==> config.mk <==
export PLATFORM = asap7
export DESIGN_NAME = hud_track_meter
export DESIGN_NICKNAME = d
export VERILOG_FILES = /design/src/rtl/hud_track_meter_pkg.sv /design/src/rtl/hud_track_meter_seq_divider.sv /design/src/rtl/hud_track_meter.sv
export SDC_FILE = /design/constraint.sdc
export NUM_CORES = 1
export LEC_CHECK = 0
export ABC_AREA = 1
export BUFFER_PORTS_ARGS = -buffer_cell BUFx4_ASAP7_75t_R
export CAP_MARGIN = 40
export CELL_PAD_IN_SITES_DETAIL_PLACEMENT = 1
export CELL_PAD_IN_SITES_GLOBAL_PLACEMENT = 2
export CORE_UTILIZATION = 40
export CORNER = BC
export CTS_CLUSTER_DIAMETER = 20
export CTS_CLUSTER_SIZE = 16
export DETAILED_ROUTE_END_ITERATION = 10
export PLACE_DENSITY_LB_ADDON = 0.1
export REMOVE_ABC_BUFFERS = 1
export SYNTH_ARGS = -nofsm -noshare
export SYNTH_HDL_FRONTEND = slang
export SYNTH_HIERARCHICAL = 1
export SYNTH_MINIMUM_KEEP_SIZE = 0
export SYNTH_SLANG_ARGS = --single-unit
==> constraint.sdc <==
# times in ps, capacitances in fF
create_clock -name clk -period 1145 [get_ports clk]
set_clock_uncertainty 15 [all_clocks]
set_input_delay 57.25 -clock clk [delete_from_list [all_inputs] [get_ports clk]]
set_output_delay 57.25 -clock clk [all_outputs]
set_load 0.5 [all_outputs]
==> src/rtl/hud_track_meter_pkg.sv <==
// Shared types, colours and the saturation helper for the HUD progress column.
// Pure declarations, no logic; no flow control.
package hud_pkg;

    typedef enum logic [1:0] {
        RUN   = 2'd0,
        LOW   = 2'd1,
        EMPTY = 2'd2
    } fuel_state_t;

    typedef enum logic [1:0] {
        SEQ_IDLE  = 2'd0,
        SEQ_ISSUE = 2'd1,
        SEQ_WAIT  = 2'd2
    } seq_state_t;

    localparam logic [7:0] MASK    = 8'h62;
    localparam logic [7:0] BAR     = 8'h6d;
    localparam logic [7:0] ALERT   = 8'he0;
    localparam logic [7:0] MARKER0 = 8'he4;
    localparam logic [7:0] MARKERN = 8'h1f;

    localparam logic [13:0] SCORE_CEIL = 14'd9999;

    function automatic logic [13:0] sat_to(input logic [15:0] v, input logic [13:0] lim);
        return (v > {2'b00, lim}) ? lim : v[13:0];
    endfunction

endpackage

==> src/rtl/hud_track_meter_seq_divider.sv <==
// 64/32 restoring divider, one quotient bit per cycle: 32 steps after start, done pulses for one cycle.
// No backpressure; abort drops the run and suppresses done. Caller guarantees dividend[63:32] < divisor.
module seq_divider (
    input  logic        clk,
    input  logic        resetN,
    input  logic        start,
    input  logic        abort,
    input  logic [63:0] dividend,
    input  logic [31:0] divisor,
    output logic [31:0] quotient,
    output logic        done
);

    logic        busy_q;
    logic [4:0]  cnt_q;
    logic [31:0] rem_q;
    logic [31:0] quo_q;
    logic [31:0] div_q;
    logic        done_q;
    logic [32:0] shifted;
    logic [32:0] diff;

    // diff[32] set means the trial subtraction went negative (restore)
    assign shifted = {rem_q, quo_q[31]};
    assign diff    = shifted - {1'b0, div_q};

    always_ff @(posedge clk or negedge resetN) begin
        if (!resetN) begin
            busy_q <= 1'b0;
            cnt_q  <= '0;
            rem_q  <= '0;
            quo_q  <= '0;
            div_q  <= '0;
            done_q <= 1'b0;
        end else begin
            done_q <= 1'b0;
            if (abort) begin
                busy_q <= 1'b0;
            end else if (start) begin
                busy_q <= 1'b1;
                cnt_q  <= '0;
                rem_q  <= dividend[63:32];
                quo_q  <= dividend[31:0];
                div_q  <= divisor;
            end else if (busy_q) begin
                rem_q <= diff[32] ? shifted[31:0] : diff[31:0];
                quo_q <= {quo_q[30:0], ~diff[32]};
                cnt_q <= cnt_q + 5'd1;
                if (cnt_q == 5'd31) begin
                    busy_q <= 1'b0;
                    done_q <= 1'b1;
                end
            end
        end
    end

    assign quotient = quo_q;
    assign done     = done_q;

endmodule

==> src/rtl/hud_track_meter.sv <==
// Race-progress column: N car markers, score/fuel counters, low-fuel blink FSM; colour 2 cycles after x/y.
// No backpressure: one pixel per cycle, marker positions refresh once per frame.
module hud_track_meter
    import hud_pkg::*;
#(
    parameter int N_MARKERS    = 2,
    parameter int BAR_X        = 0,
    parameter int BAR_W        = 32,
    parameter int BAR_TOP      = 16,
    parameter int BAR_BOTTOM   = 480,
    parameter int MARKER_H     = 16,
    parameter int FUEL_MAX     = 100,
    parameter int FUEL_PICKUP  = 5,
    parameter int PICKUP_SCORE = 100,
    parameter int FUEL_LOW     = 20,
    parameter int SCORE_PERIOD = 16,
    parameter int FUEL_PERIOD  = 64,
    parameter int BLINK_PERIOD = 16
) (
    input  logic                           clk,
    input  logic                           resetN,
    input  logic                           frame_start,
    input  logic                           game_active,
    input  logic [10:0]                    requested_x,
    input  logic [10:0]                    requested_y,
    input  logic [9:0]                     player_speed,
    input  logic                           fuel_pickup,
    input  logic [N_MARKERS-1:0][31:0]     distances,
    input  logic [31:0]                    track_length,
    output logic [7:0]                     output_color,
    output logic [N_MARKERS-1:0][10:0]     marker_y,
    output logic [13:0]                    score_val,
    output logic [13:0]                    fuel_val,
    output logic                           fuel_empty
);

    localparam int          IDX_W     = (N_MARKERS > 1) ? $clog2(N_MARKERS) : 1;
    localparam int          BLINK_BIT = $clog2(BLINK_PERIOD);
    localparam logic [31:0] SPAN_U    = 32'(BAR_BOTTOM - BAR_TOP - MARKER_H);
    localparam logic [10:0] Y_REST    = 11'(BAR_BOTTOM - MARKER_H);
    localparam logic [10:0] Y_TOP     = 11'(BAR_TOP);

    // ---------------- frame counter, score, fuel ----------------
    logic [15:0] frame_cnt_q, frame_cnt_d, frame_cnt_inc;
    logic [13:0] score_q, score_d, fuel_q, fuel_d, fuel_mid;
    logic [15:0] score_sum, fuel_up;
    logic        score_tick, fuel_tick, pickup_ok, moving;
    fuel_state_t state_q, state_d;

    assign frame_cnt_inc = frame_cnt_q + 16'd1;
    assign frame_cnt_d   = frame_start ? frame_cnt_inc : frame_cnt_q;
    assign score_tick    = frame_start && ((frame_cnt_inc & 16'(SCORE_PERIOD - 1)) == 16'd0);
    assign fuel_tick     = frame_start && ((frame_cnt_inc & 16'(FUEL_PERIOD - 1)) == 16'd0);
    assign pickup_ok     = fuel_pickup && (state_q != EMPTY);
    assign moving        = (player_speed != 10'd0);

    always_comb begin
        score_sum = {2'b00, score_q};
        if (game_active && score_tick && moving) score_sum = score_sum + 16'(player_speed >> 7);
        if (game_active && pickup_ok)            score_sum = score_sum + 16'(PICKUP_SCORE);
        score_d = sat_to(score_sum, SCORE_CEIL);

        // pickup lands first so a same-cycle tick drains the refilled value
        fuel_up  = {2'b00, fuel_q} + (pickup_ok ? 16'(FUEL_PICKUP) : 16'd0);
        fuel_mid = sat_to(fuel_up, 14'(FUEL_MAX));
        fuel_d   = fuel_mid;
        if (game_active && fuel_tick && moving && (fuel_mid != 14'd0)) fuel_d = fuel_mid - 14'd1;
    end

    always_comb begin
        state_d = state_q;
        case (state_q)
            RUN:     if (fuel_d <= 14'(FUEL_LOW)) state_d = LOW;
            LOW: begin
                if (fuel_d == 14'd0)              state_d = EMPTY;
                else if (fuel_d > 14'(FUEL_LOW))  state_d = RUN;
            end
            EMPTY:   state_d = EMPTY;
            default: state_d = RUN;
        endcase
    end

    // ---------------- marker placement sequencer ----------------
    seq_state_t                    seq_q, seq_d;
    logic [IDX_W-1:0]              idx_q, idx_d;
    logic [N_MARKERS-1:0][10:0]    shadow_q, shadow_d, marker_q, marker_d;
    logic                          shadow_vld_q, shadow_vld_d;
    logic [31:0]                   cur_dist, div_quotient;
    logic [63:0]                   div_dividend;
    logic                          div_start, div_abort, div_done, bypass, last;

    assign cur_dist     = distances[idx_q];
    assign div_dividend = {32'd0, cur_dist} * {32'd0, SPAN_U};
    assign bypass       = (track_length == 32'd0) || (cur_dist >= track_length);
    assign last         = (idx_q == IDX_W'(N_MARKERS - 1));

    always_comb begin
        seq_d        = seq_q;
        idx_d        = idx_q;
        shadow_d     = shadow_q;
        shadow_vld_d = shadow_vld_q;
        marker_d     = marker_q;
        div_start    = 1'b0;
        div_abort    = 1'b0;
        if (frame_start) begin
            // commit only a complete set; an interrupted run is thrown away
            if (shadow_vld_q) marker_d = shadow_q;
            shadow_vld_d = 1'b0;
            div_abort    = 1'b1;
            idx_d        = '0;
            seq_d        = SEQ_ISSUE;
        end else begin
            case (seq_q)
                SEQ_ISSUE: begin
                    if (bypass) begin
                        shadow_d[idx_q] = Y_TOP;
                        if (last) begin
                            shadow_vld_d = 1'b1;
                            seq_d        = SEQ_IDLE;
                        end else begin
                            idx_d = idx_q + 1'b1;
                        end
                    end else begin
                        div_start = 1'b1;
                        seq_d     = SEQ_WAIT;
                    end
                end
                SEQ_WAIT: begin
                    if (div_done) begin
                        shadow_d[idx_q] = 11'(32'(Y_REST) - div_quotient);
                        if (last) begin
                            shadow_vld_d = 1'b1;
                            seq_d        = SEQ_IDLE;
                        end else begin
                            idx_d = idx_q + 1'b1;
                            seq_d = SEQ_ISSUE;
                        end
                    end
                end
                default: seq_d = SEQ_IDLE;
            endcase
        end
    end

    seq_divider u_div (
        .clk      (clk),
        .resetN   (resetN),
        .start    (div_start),
        .abort    (div_abort),
        .dividend (div_dividend),
        .divisor  (track_length),
        .quotient (div_quotient),
        .done     (div_done)
    );

    // ---------------- pixel pipeline ----------------
    logic [N_MARKERS-1:0] hit_q, hit_d;
    logic                 in_bar_q, in_col, in_rows;
    logic [7:0]           colour_q, colour_d;
    logic                 alert;

    // offset compares wrap below the origin, so one unsigned test covers both bounds
    assign in_col  = (({1'b0, requested_x} - 12'(BAR_X))   < 12'(BAR_W));
    assign in_rows = (({1'b0, requested_y} - 12'(BAR_TOP)) < 12'(BAR_BOTTOM - BAR_TOP));

    always_comb begin
        hit_d = '0;
        for (int i = 0; i < N_MARKERS; i++) begin
            hit_d[i] = in_col && (({1'b0, requested_y} - {1'b0, marker_q[i]}) < 12'(MARKER_H));
        end
    end

    assign alert = (state_q == EMPTY) || ((state_q == LOW) && frame_cnt_q[BLINK_BIT]);

    always_comb begin
        colour_d = MASK;
        if (in_bar_q) colour_d = alert ? ALERT : BAR;
        for (int i = N_MARKERS - 1; i >= 0; i--) begin
            if (hit_q[i]) colour_d = (i == 0) ? MARKER0 : MARKERN;
        end
    end

    always_ff @(posedge clk or negedge resetN) begin
        if (!resetN) begin
            frame_cnt_q  <= '0;
            score_q      <= '0;
            fuel_q       <= 14'(FUEL_MAX);
            state_q      <= RUN;
            seq_q        <= SEQ_IDLE;
            idx_q        <= '0;
            shadow_q     <= {N_MARKERS{Y_REST}};
            shadow_vld_q <= 1'b0;
            marker_q     <= {N_MARKERS{Y_REST}};
            hit_q        <= '0;
            in_bar_q     <= 1'b0;
            colour_q     <= MASK;
        end else begin
            frame_cnt_q  <= frame_cnt_d;
            score_q      <= score_d;
            fuel_q       <= fuel_d;
            state_q      <= state_d;
            seq_q        <= seq_d;
            idx_q        <= idx_d;
            shadow_q     <= shadow_d;
            shadow_vld_q <= shadow_vld_d;
            marker_q     <= marker_d;
            hit_q        <= hit_d;
            in_bar_q     <= in_col && in_rows;
            colour_q     <= colour_d;
        end
    end

    assign output_color = colour_q;
    assign marker_y     = marker_q;
    assign score_val    = score_q;
    assign fuel_val     = fuel_q;
    assign fuel_empty   = (state_q == EMPTY);

endmodule

# Word-level counts from Yosys, hierarchy flattened
# Cells that the tools add are included.
# op_classes
addsub	12
mul	1
magnitude_cmp	11
n_eq_ne	13
mux	57
bitwise_logic	6
n_reduce_logical	33
# op_table
operator	n
32-bit 2-to-1 mux	7
22-bit 2-to-1 mux	2
22-bit one-hot mux with 2 select lines	1
14-bit 2-to-1 mux	3
32-bit by 3-bit multiplier with 35-bit output, second input constant	1
33-bit by 32-bit subtractor with 33-bit output	1
32-bit greater-or-equal comparator	1
16-bit zero test	2
32-bit zero test	1
16-bit 2-to-1 mux	2
8-bit 2-to-1 mux	4
14-bit by 3-bit adder with 15-bit output	2
12-bit by 5-bit < comparator with 1-bit output, second input constant	2
11-bit by 11-bit subtractor with 12-bit output	2
22-bit bitwise mux	1
1-bit 2-to-1 mux	21
20-bit bitwise AND	1
20-bit NOT	1
16-bit by 1-bit adder with 16-bit output, second input constant	1
16-bit by 7-bit adder with 16-bit output, second input constant	1
16-bit by 14-bit greater-than comparator with 1-bit output, second input constant	1
15-bit by 7-bit greater-than comparator with 1-bit output, second input constant	1
14-bit by 5-bit greater-than comparator with 1-bit output, second input constant	1
14-bit by 5-bit <= comparator with 1-bit output, second input constant	1
38 further kinds	72
# totals
regBits	208
input_bits	133
out_inout_bits	59
wordCells	153

# Longest topological paths before layout
# Gate-level depths: netlist of the first run.
# depth
ltp_word	13
mapped_depth	23
depth_no_buf	20

# Hierarchy
# Netlist of the first run, hierarchy kept.
# modules_own_cells
module	n_inst	cells_per_inst	area_each_um2	seq_area_each_um2
hud_track_meter	1	1279	149.255	32.601
seq_divider	1	1082	132.430	39.045

# Worst setup path after synthesis of the first run
# Ideal clock, no wire load.
# synth_timing
path_type	register to register
startpoint	register idx_q
endpoint	register u_div.rem_q[4]
setup_time_ps	15.1
arrival_ps	410.6
required_time_ps	1114.9
setup_slack_ps	704.3
path_stages_with_launch	23
synth_period_minus_slack_ps	440.7
path_cell_list	DFFASRHQNx1 BUFx6f BUFx3 BUFx3 AO21x1 INVx1 FAx1 AND2x2 NOR2x1 NAND2x1 INVx1 NAND2x1 INVx1 AO21x1 AOI21x1 OAI21x1 AOI21x1 OAI21x1 AOI21x1 OAI21x1 XOR2x2 OAI21x1 OAI21x1
# synth_between
elab_cells_between_ends	11
classes_between	mul (1); order compare (1); mux (6); reduce/logical (3)
# synth_rtl
element	line	text
start: declaration	hud_track_meter.sv:85	logic [IDX_W-1:0] idx_q, idx_d;
start signal: assignment	hud_track_meter.sv:203	idx_q <= idx_d;
32-bit 2-to-1 mux (not written as such) (2 in series)	hud_track_meter.sv:92	assign cur_dist = distances[idx_q];
32-bit by 3-bit multiplier with 35-bit output	hud_track_meter.sv:93	assign div_dividend = {32'd0, cur_dist} * {32'd0, SPAN_U};
net div_dividend[36]	hud_track_meter.sv:89	logic [63:0] div_dividend;
32-bit 2-to-1 mux	hud_track_meter_seq_divider.sv:39	end else if (start) begin
end signal: assignment	hud_track_meter_seq_divider.sv:42	rem_q <= dividend[63:32];
end signal: assignment	hud_track_meter_seq_divider.sv:46	rem_q <= diff[32] ? shifted[31:0] : diff[31:0];
end: declaration	hud_track_meter_seq_divider.sv:16	logic [31:0] rem_q;
# The timed path passes the listed nets, and every way through them passes these cells. The select of a mux whose other input is x is not followed.
# A chain may end at the register's enable or synchronous reset.

# Worst setup path after layout of the first run
# layout_timing
startpoint	register idx_q
endpoint	register u_div.rem_q[27]
# layout_between
elab_chain_len	9
elab_cells_between_ends	10
classes_between	order compare (1); mux (6); reduce/logical (3)
# layout_lines
element	line	text
32-bit 2-to-1 mux (not written as such) * (2 in series)	hud_track_meter.sv:92	
32-bit greater-or-equal comparator *	hud_track_meter.sv:94	assign bypass = (track_length == 32'd0) || (cur_dist >= track_length);
1-bit logical OR *	hud_track_meter.sv:94	
1-bit 2-to-1 mux *	hud_track_meter.sv:115	if (bypass) begin
1-bit 2-to-1 mux *	hud_track_meter.sv:113	case (seq_q)
1-bit 2-to-1 mux *	hud_track_meter.sv:105	if (frame_start) begin
net div_start	hud_track_meter.sv:90	logic div_start, div_abort, div_done, bypass, last;
2-bit nonzero test (no line)	n/a	
2-bit AND reduction (no line)	n/a	
# Mark *: on every way through the listed nets, which the timed path passes. The rest lies on a longest branch. The select of a mux whose other input is x is not followed.

==> flow_metrics.tcl, run 1 <==
set metrics [dict create \
    postCtsSetupBuffers 0 \
    grtUsagem3_pct 20.03 \
    start_util_pct 40.65 \
    grt_pass1_vias 19560 \
    ctsHtreeMaxLevel 4 \
    grt.total_usage_pct 9.830 \
    pin_count 192 \
    cts-resized-gates 0 \
    worstReg2RegStart "idx_q" \
    n_antenna_cell 0 \
    yosysMostFrequentCell "INVx1" \
    reg2regPathDepth 21 \
    globalRoute.busiestLayer "M2" \
    ys_seq_elements 189 \
    reg2reg_slack_ps 402 \
    cp_max_fo 45 \
    grt_start_max_net_pins 81 \
    clk_pin_slew_ps 13 \
    vias 19840 \
    status "complete, no violations" \
    finalInstanceArea_um2 322.7 \
    synth_top_area_share_pct 25.43 \
    power.leakage_uw 0.1879 \
    die_y_um 28.54 \
    root_buffer "BUFx8" \
    gp_congestion 0.5762 \
    synth_seq_area_share_pct 25.43 \
    drtPass1Iterations 4 \
    setup_violations 0 \
    synth-compound-area-share_pct 23.63 \
    crit_required_ps 1176 \
    fin_util_pct 46.56 \
    route.m4.wl_um 321 \
    synth_area_leader_cell "DFFASRHQNx1" \
    wl_m3_um 3217 \
    core_um2 693.0 \
    drv_slew 0 \
    worstMarginPinSlew_ps 201.6 \
    powerDensity_mw_per_mm2 7910 \
    min_path_type "in2reg" \
    async_flop_share_pct 100.0 \
    syn_inst 2361 \
    clkLatencyLatePin_ps 67 \
    drcViolationCount 0 \
    min_period_ps 743.0 \
    cts_tree "built" \
    drt-initial-drc-count 259 \
    yosysUniqueCellTypes 48 \
    synth_area_leaders "DFFASRHQNx1 25%, NAND2x1 9.2%, OAI21x1 8.7%" \
    peakVddDrop_mv 2.535 \
    rsz0062_at_grt "false" \
    ant_nets 0 \
    fp.dieW_um 28.54 \
    cap_violations 0 \
    synth-xor-area-share_pct 10.27 \
    cts_buffer_depth 2 \
    syn_area_um2 281.7 \
    fmax_mhz 1346 \
    critical_path.endpoint "u_div/rem_q[27]" \
    regToRegEndpoint "u_div/rem_q[27]" \
    vias_per_cell 6.619 \
    critPathLaunch "idx_q" \
    yosysWarningCount 33 \
    synthAdderAreaFrac_pct 3.432 \
    yosys.area_share.simple_pct 27.80 \
    hold_violations 0 \
    m4_usage_pct 1.865 \
    max_slew_margin_pct 37.00 \
    cp-start-kind "register" \
    synthTopCellsByCount "394 x INVx1, 296 x NAND2x1, 262 x NOR2x1, 209 x OAI21x1, 197 x AO21x1" \
    grt.overflow.total 0 \
    post_drt_wl_per_cell_um 2.175 \
    routed_wl_um 6522 \
    yosys_most_used_dff "DFFASRHQNx1" \
    synth_comb_area_leader "simple AND/OR/NAND/NOR gates" \
    areaGrowthSynthToFinish_pct 14.55 \
    period_share_pct 64.89 \
    place_hpwl_um 5276 \
    m2_usage_pct 24.13 \
    fin_nets 2914 \
    io_buffers 179 \
    layout-drive-gt1-share_pct 24.54 \
    dpl_cell_area_um2 311.1 \
    arrival_ps 774 \
    row_count 97 \
    m2_length_um 2879 \
    holdBufCountCts 34 \
    grt_pass1_wl_um 10380 \
    clock_sinks 189 \
    avgSynthCellArea_um2 0.1193 \
    die_area_um2 814.4 \
    total_power_uw 2553 \
    cts_made_buffers 17 \
    end_kind "register" \
    path_class "reg2reg" \
]
[worst min path at each step]
stage,start,end,cells after the start
detailed placement,hit_q[1],output_color[4],1
floorplan,resetN,fuel_val[2],0
global placement,hit_q[1],output_color[4],1
CTS,track_length[10],u_div/div_q[10],3
finish,track_length[10],u_div/div_q[10],3
global route,track_length[10],u_div/div_q[10],3
[registers in the layout, summed over array words and instances (netlist names), 2 cells and up]
name,cells
u_div/cnt_q,5
output_color,6
fuel_val,7
frame_cnt_q,6
state_q,2
marker_y,22
score_val,14
u_div/quotient,32
seq_q,2
hit_q,2
u_div/rem_q,32
u_div/div_q,32
shadow_q,22
[where the power goes]
group	switching, µW	internal (µW)
clock network	131	148
registers	115	337
logic	1000	822
[metrics by stage]
step,TNS (ps),setup slack [ps],hold WS (ps),instances
after global placement,0,376.8,28.33,2927
after global routing,0,361.0,2.800,2998
after detailed placement,0,403.7,29.01,2932
after floorplan,-25430,-346.6,16.46,2492
final,0,402.0,5.709,2998
after CTS,0,398.3,1.958,2998
[kinds of logic after synthesis]
family	count (synthesis)
other cells	3
buf+inv	496
xor+xnor	180
simple gates	824
flops	189
compound gates	617
fa+ha+maj	52
[layout make-up]
class,count,area [µm²]
fill,4822,370.3
multi-input combinational,1673,183.7
sequential,189,71.65
timing repair buffer,231,23.43
inverter,405,17.93
tie,225,9.842
tap,243,7.086
clock buffer,18,5.380
clock inverter,14,3.703
[worst max-delay path, cell delays in order, from the launching register on]
cell         delay [ps]
DFFASRHQNx1          71
BUFx3                50
INVx1                88
AO21x1               57
AND2x2               26
INVx1                 6
AND2x2               14
INVx1                 6
AOI21x1              11
OAI21x1              10
AOI21x1              11
OAI21x1              15
INVx1                11
OAI21x1              12
NOR3x2               61
INVx2                13
AO21x2               51
INVx2                68
BUFx6f               37
OA21x2               21
OAI21x1               9
NAND2x1               8
[layer usage]
| layer | part of all wire [%] | vias to the layer above |
|---|---|---|
| M7 | 0 | - |
| M6 | 0 | 0 |
| M5 | 1.6 | 0 |
| M2 | 44 | 11330 |
| M4 | 4.9 | 86 |
| M3 | 49 | 597 |
| M1 | - | 7835 |
[cell usage in the layout (no fill, tap or decap), drive strengths merged, types with 28 or more instances in the layout]
master	count
OAI21	209
NAND3	40
OA21	28
XOR2	132
NAND2	312
TIEHI	189
AND2	124
XNOR2	48
AOI21	147
BUF	249
TIELO	36
FA	39
INV	409
DFFASRHQN	189
AO21	197
NOR2	275
(Power assumes the default switching activity.)
==> inputs of run 2 (changes only) <==
- ABC_AREA: 1 -> 0
- CORE_UTILIZATION: 40 -> 36
- clock period: 1145 -> 623 ps (I/O delays scaled with it)
==> run 2 against run 1 <==
Net effect:
- sequential power grew 95%
- first-iteration DRC count increased by 15%
- critical path depth down 4
- setup slack worse by 340 ps
- critical path type unchanged
- fmax is 32% higher
- global-route usage down 0.73 points
- wire length fell by 8.5%
==> flow_metrics.tcl, run 2 <==
set metrics [dict create \
    worstMarginPinSlew_ps 208.2 \
    powerDensity_mw_per_mm2 14300 \
    fp.dieW_um 28.23 \
    vias_per_cell 7.064 \
    syn_area_um2 247.7 \
    period_share_pct 90.30 \
    fmax_mhz 1778 \
    clock_sinks 189 \
    clk_pin_slew_ps 12 \
    grt.overflow.total 0 \
    ctsHtreeMaxLevel 4 \
    min_period_ps 562.5 \
    path_cells "BUFx3 -> AND2x2 -> AO21x1 -> INVx1 -> XNOR2x2 -> OR4x1 -> OR3x1 -> AO211x2 -> OA221x2 -> AND2x2 -> INVx1 -> BUFx3 -> NOR2x2 -> BUFx6f -> NOR2x1 -> AO21x1 -> BUFx2" \
    regToRegEndpoint "u_div/div_q[1]" \
    slowest_stage "NOR2x2" \
    cts_made_buffers 17 \
    ant_nets 0 \
    reg2regPathDepth 17 \
    fin_nets 2505 \
    worstReg2RegStart "idx_q" \
    post_drt_wl_per_cell_um 2.306 \
    cts_buffer_depth 2 \
    holdBufCountCts 131 \
    path_class "reg2reg" \
    areaGrowthSynthToFinish_pct 19.17 \
    max_slew_margin_pct 34.93 \
    slowest_delay_ps 59 \
    cp_max_fo 41 \
    reg2reg_slack_ps 60 \
    status "complete, no violations" \
    postCtsSetupBuffers 0 \
    start_util_pct 36.49 \
    grt.total_usage_pct 9.104 \
    yosysWarningCount 33 \
    cts-resized-gates 0 \
    grt_start_max_net_pins 92 \
    end_kind "register" \
    drtPass1Iterations 4 \
    routed_wl_um 5965 \
    peakVddDrop_mv 4.087 \
    instances_no_fill 2587 \
    final_cell_mix "189 x DFFASRHQNx1, 189 x TIEHIx1, 182 x INVx1" \
    core_um2 678.8 \
    grt_pass1_vias 17850 \
    vias 18280 \
    tns_ps 0 \
    critical_path.endpoint "u_div/div_q[1]" \
    row_count 96 \
    layout-drive-gt1-share_pct 44.93 \
    clkLatencyLatePin_ps 72 \
    power.leakage_uw 0.1824 \
    drcViolationCount 0 \
    drt-initial-drc-count 299 \
    die_area_um2 796.9 \
    place_hpwl_um 4617 \
    hold_violations 0 \
    rsz0062_at_grt "false" \
    cp-start-kind "register" \
    root_buffer "BUFx8" \
    whs_ps 3.130 \
    drv_slew 0 \
    arrival_ps 594 \
    io_buffers 179 \
    cap_violations 0 \
    placedCellCount 2424 \
    crit_required_ps 654 \
    critPathLaunch "idx_q" \
    min_path_type "in2reg" \
    die_y_um 28.23 \
    setup_violations 0 \
    grt_pass1_wl_um 9350 \
    cts_tree "built" \
    n_antenna_cell 0 \
    pin_count 192 \
    gp_congestion 0.5682 \
    avgSynthCellArea_um2 0.1328 \
    syn_inst 1865 \
]
-- run 2: cell types whose count changed in the layout (fill, tap and decap cells not counted), sizes merged, moves of 78 or more --
cell | before | now
INV | 409 | 193
OAI21 | 209 | 29
XNOR2 | 48 | 126
OA21 | 28 | 122
NAND2 | 312 | 121
NOR2 | 275 | 56
BUF | 249 | 343
-- run 2: power by group --
| part | switching, µW | internal [µW] |
|---|---|---|
| clock network | 229 | 277 |
| logic | 1230 | 1610 |
| registers | 220 | 663 |
| total | 1670 | 2550 |
-- run 2: per-layer routing --
metal	up-vias	track usage (%)	share of wire, %	wire length (µm)
M7	-	0	0	0
M6	0	0	0	0
M5	0	1.888	1.9	116
M4	106	1.888	4.7	283
M3	614	19.09	51	3038
M2	10530	21.31	42	2527
M1	7027	-	-	-
-- run 2: worst min path at each step --
stage                                  start                  to  slack, ps  cells past startpoint
final                            frame_start               idx_q          3                      3
after global routing        track_length[15]     u_div/div_q[15]          4                      5
after CTS                   track_length[16]     u_div/div_q[16]       0.08                      5
after detailed placement  u_div/quotient[23]  u_div/quotient[23]         24                      1
after global placement    u_div/quotient[18]  u_div/quotient[18]         23                      1
after floorplan                       resetN         fuel_val[2]        -10                      0
-- run 2: final cells by class --
cell class              count  area, µm²
fillers                  4379      383.7
clock buffers              18      5.482
multi-input cells        1387      159.6
flip-flops and latches    189      71.65
repair buffers            325      30.06
clock inverters            14      3.222
well taps                 241      7.028
tie cells                 226      9.885
inverters                 187      8.267
-- run 2: through the flow --
stage          total power [µW]  utilization [%]  instance area (µm²)  setup WS [ps]
3_3_place_gp               3662            40.66                276.0          84.56
4_1_cts                    4239            43.48                295.2          63.27
6_report                   4220            43.48                295.2          60.45
3_5_place_dp               3676            40.79                276.9          81.46
5_1_grt                    4380            43.48                295.2          38.89
2_1_floorplan              3295                -                249.3         -271.3
-- run 2: critical path, delay by kind of cell (launching register included) --
kind                   cells  cell delay (ps)
AO/OA/AOI/OAI              4               88
XOR/XNOR                   1               29
buffers and inverters      6              151
AND/OR/NAND/NOR            6              175
flip-flops                 1               46
==> inputs of run 3 (changes only) <==
- CORE_ASPECT_RATIO: not set -> 0.9
- GPL_TIMING_DRIVEN: not set -> 0
- clock period: 623 -> 485 ps (I/O delays scaled with it)
==> run 3 against run 2 <==
Net effect:
- clock power grew 30%
- global-route usage grew 0.63 points
- register-to-register slack lost 73 ps
- core utilization grew 2.0 points
- sequential power grew 28%
- flip-flop and latch count is the same
- clock-buffer cell count is the same
- the run now ends with setup timing unresolved
- power grew 32%
- die area is essentially flat
- sequential share of layout area shrank 1.0 points
- non-clock buffer count grew 100
- fmax grew 13%
==> flow_metrics.tcl, run 3 (synthesis gave the netlist of run 2 again) <==
set metrics [dict create \
    cp-start-kind "register" \
    ant_nets 0 \
    arrival_ps 532 \
    path_class "reg2reg" \
    min_path_type "in2reg" \
    fin_nets 2610 \
    hold_violations 0 \
    status "finished with violations" \
    peakVddDrop_mv 5.896 \
    placedCellCount 2415 \
    cts_made_buffers 17 \
    period_share_pct 102.7 \
    pin_count 192 \
    vias 19140 \
    n_antenna_cell 0 \
    grt_pass1_vias 18540 \
    grt.overflow.total 0 \
    io_buffers 179 \
    cp_max_fo 6 \
    drt-initial-drc-count 372 \
    drcViolationCount 0 \
    fmax_mhz 2008 \
    rsz0062_at_grt "true" \
    power.share.clock_pct 11.8 \
    multi_input_area_um2 160.2 \
    end_kind "register" \
    power.leakage_uw 0.1948 \
    worstMarginPinSlew_ps 138.2 \
    die_area_um2 797.0 \
    seq_power_share_pct 20.4 \
    clk_pin_slew_ps 12 \
    grt.total_usage_pct 9.736 \
    post_drt_wl_per_cell_um 2.393 \
    areaGrowthSynthToFinish_pct 24.40 \
    final_cell_mix "189 x DFFASRHQNx1, 189 x TIEHIx1, 181 x BUFx4" \
    tns_ps -53.74 \
    root_buffer "BUFx8" \
    setup_ws_ps -12.96 \
    setup_violations 15 \
    power_switching_uw 2209 \
    grt_pass1_wl_um 9950 \
    cts_tree "built" \
    nFillCells 4404 \
    gp_congestion 0.5579 \
    internal_power_uw 3353 \
    clkLatencyLatePin_ps 70 \
    clock_sinks 189 \
    comb_power_share_pct 67.8 \
    cts_buffer_depth 2 \
    layout-drive-gt1-share_pct 48.35 \
    instances_no_fill 2679 \
    switching_share_pct 39.71 \
    row_count 91 \
    die_y_um 26.88 \
    violations "setup timing" \
    vias_per_cell 7.143 \
    drtPass1Iterations 4 \
    ctsHtreeMaxLevel 4 \
    grt_start_max_net_pins 66 \
    fp.dieW_um 29.65 \
    core_um2 678.0 \
    routed_wl_um 6410 \
    seq_area_um2 71.65 \
    crit_required_ps 519 \
    cap_violations 0 \
    min_period_ps 498.0 \
    start_util_pct 36.53 \
    max_slew_margin_pct 56.82 \
    powerDensity_mw_per_mm2 18050 \
    drv_slew 0 \
    place_hpwl_um 4653 \
]
## run 3: critical path, cell delays in order, from the launching register on
cell         delay [ps]
DFFASRHQNx1          50
BUFx6f               20
BUFx12f              14
AND2x4               16
AOI21x1              17
INVx3                10
FAx1                 45
INVx1                16
FAx1                 20
MAJx2                25
MAJx2                23
OR4x1                29
AO31x2               17
AO22x2               21
OA21x2               19
AOI221x1             14
AO32x1               26
AO21x1               16
XOR2x2               26
OA21x2               16
AO32x1               17
## run 3: routing by layer
layer / global-route usage (%) / wire, µm / part of all wire, % / vias up
M1: - / - / - / 7240
M2: 22.56 / 2685 / 42 / 11140
M3: 20.84 / 3302 / 52 / 630
M4: 1.836 / 299 / 4.7 / 125
M5: 1.881 / 122 / 1.9 / 0
M6: 0 / 0 / 0 / 0
M7: 0 / 0 / 0 / -
## run 3: worst paths after layout
| check | from | to | slack [ps] | cells after the start |
|---|---|---|---|---|
| min reg2reg | shadow_q[8] | shadow_q[8] | 24 | 1 |
| min | track_length[8] | u_div/div_q[8] | 4 | 5 |
| max reg2reg | idx_q | u_div/rem_q[5] | -13 | 20 |
| max | idx_q | u_div/rem_q[5] | -13 | 20 |
| max in group asynchronous | resetN | fuel_val[2] | 259 | 9 |
| min in group asynchronous | resetN | u_div/quotient[17] | 10 | 6 |
## run 3: cell type report
class	instances	share of cell area (%)
clock buffer	18	1.746
clock inverter	14	1.273
inverter	187	2.782
multi-input combinational	1389	52.00
sequential	189	23.25
tap	228	2.158
tie	226	3.208
timing repair buffer	425	13.44
timing repair inverter	3	0.1372
## run 3: stage by stage
step           hold WS [ps]  area (µm²)  worst slack (ps)  total power, µW  utilization, %
6_report              3.669       308.1            -12.96             5561           45.45
4_1_cts              0.1756       305.9            -18.98             5550           45.12
5_1_grt               1.089       308.1            -27.83             5769           45.45
3_5_place_dp          17.17       279.0            -198.0             4750           41.15
3_3_place_gp          23.38       274.2            -726.4             4740           40.45
2_1_floorplan        -16.54       249.3            -409.3             4232               -
## run 3: power groups by stage
stage / registers (µW) / logic [µW] / clock network [µW]
2_1_floorplan: 1100 / 3130 / 0
3_3_place_gp: 1150 / 3590 / 0
3_5_place_dp: 1150 / 3600 / 0
4_1_cts: 1140 / 3750 / 668
5_1_grt: 1150 / 3930 / 690
6_report: 1130 / 3770 / 657
## run 3: repair_timing
action	CTS	global route
hold buffers	153	0
endpoints found under the hold margin	116	0
setup endpoints to repair	125	55
pin swaps	44	23
gates cloned	7	0
setup buffers	53	19
gates resized for setup	45	15
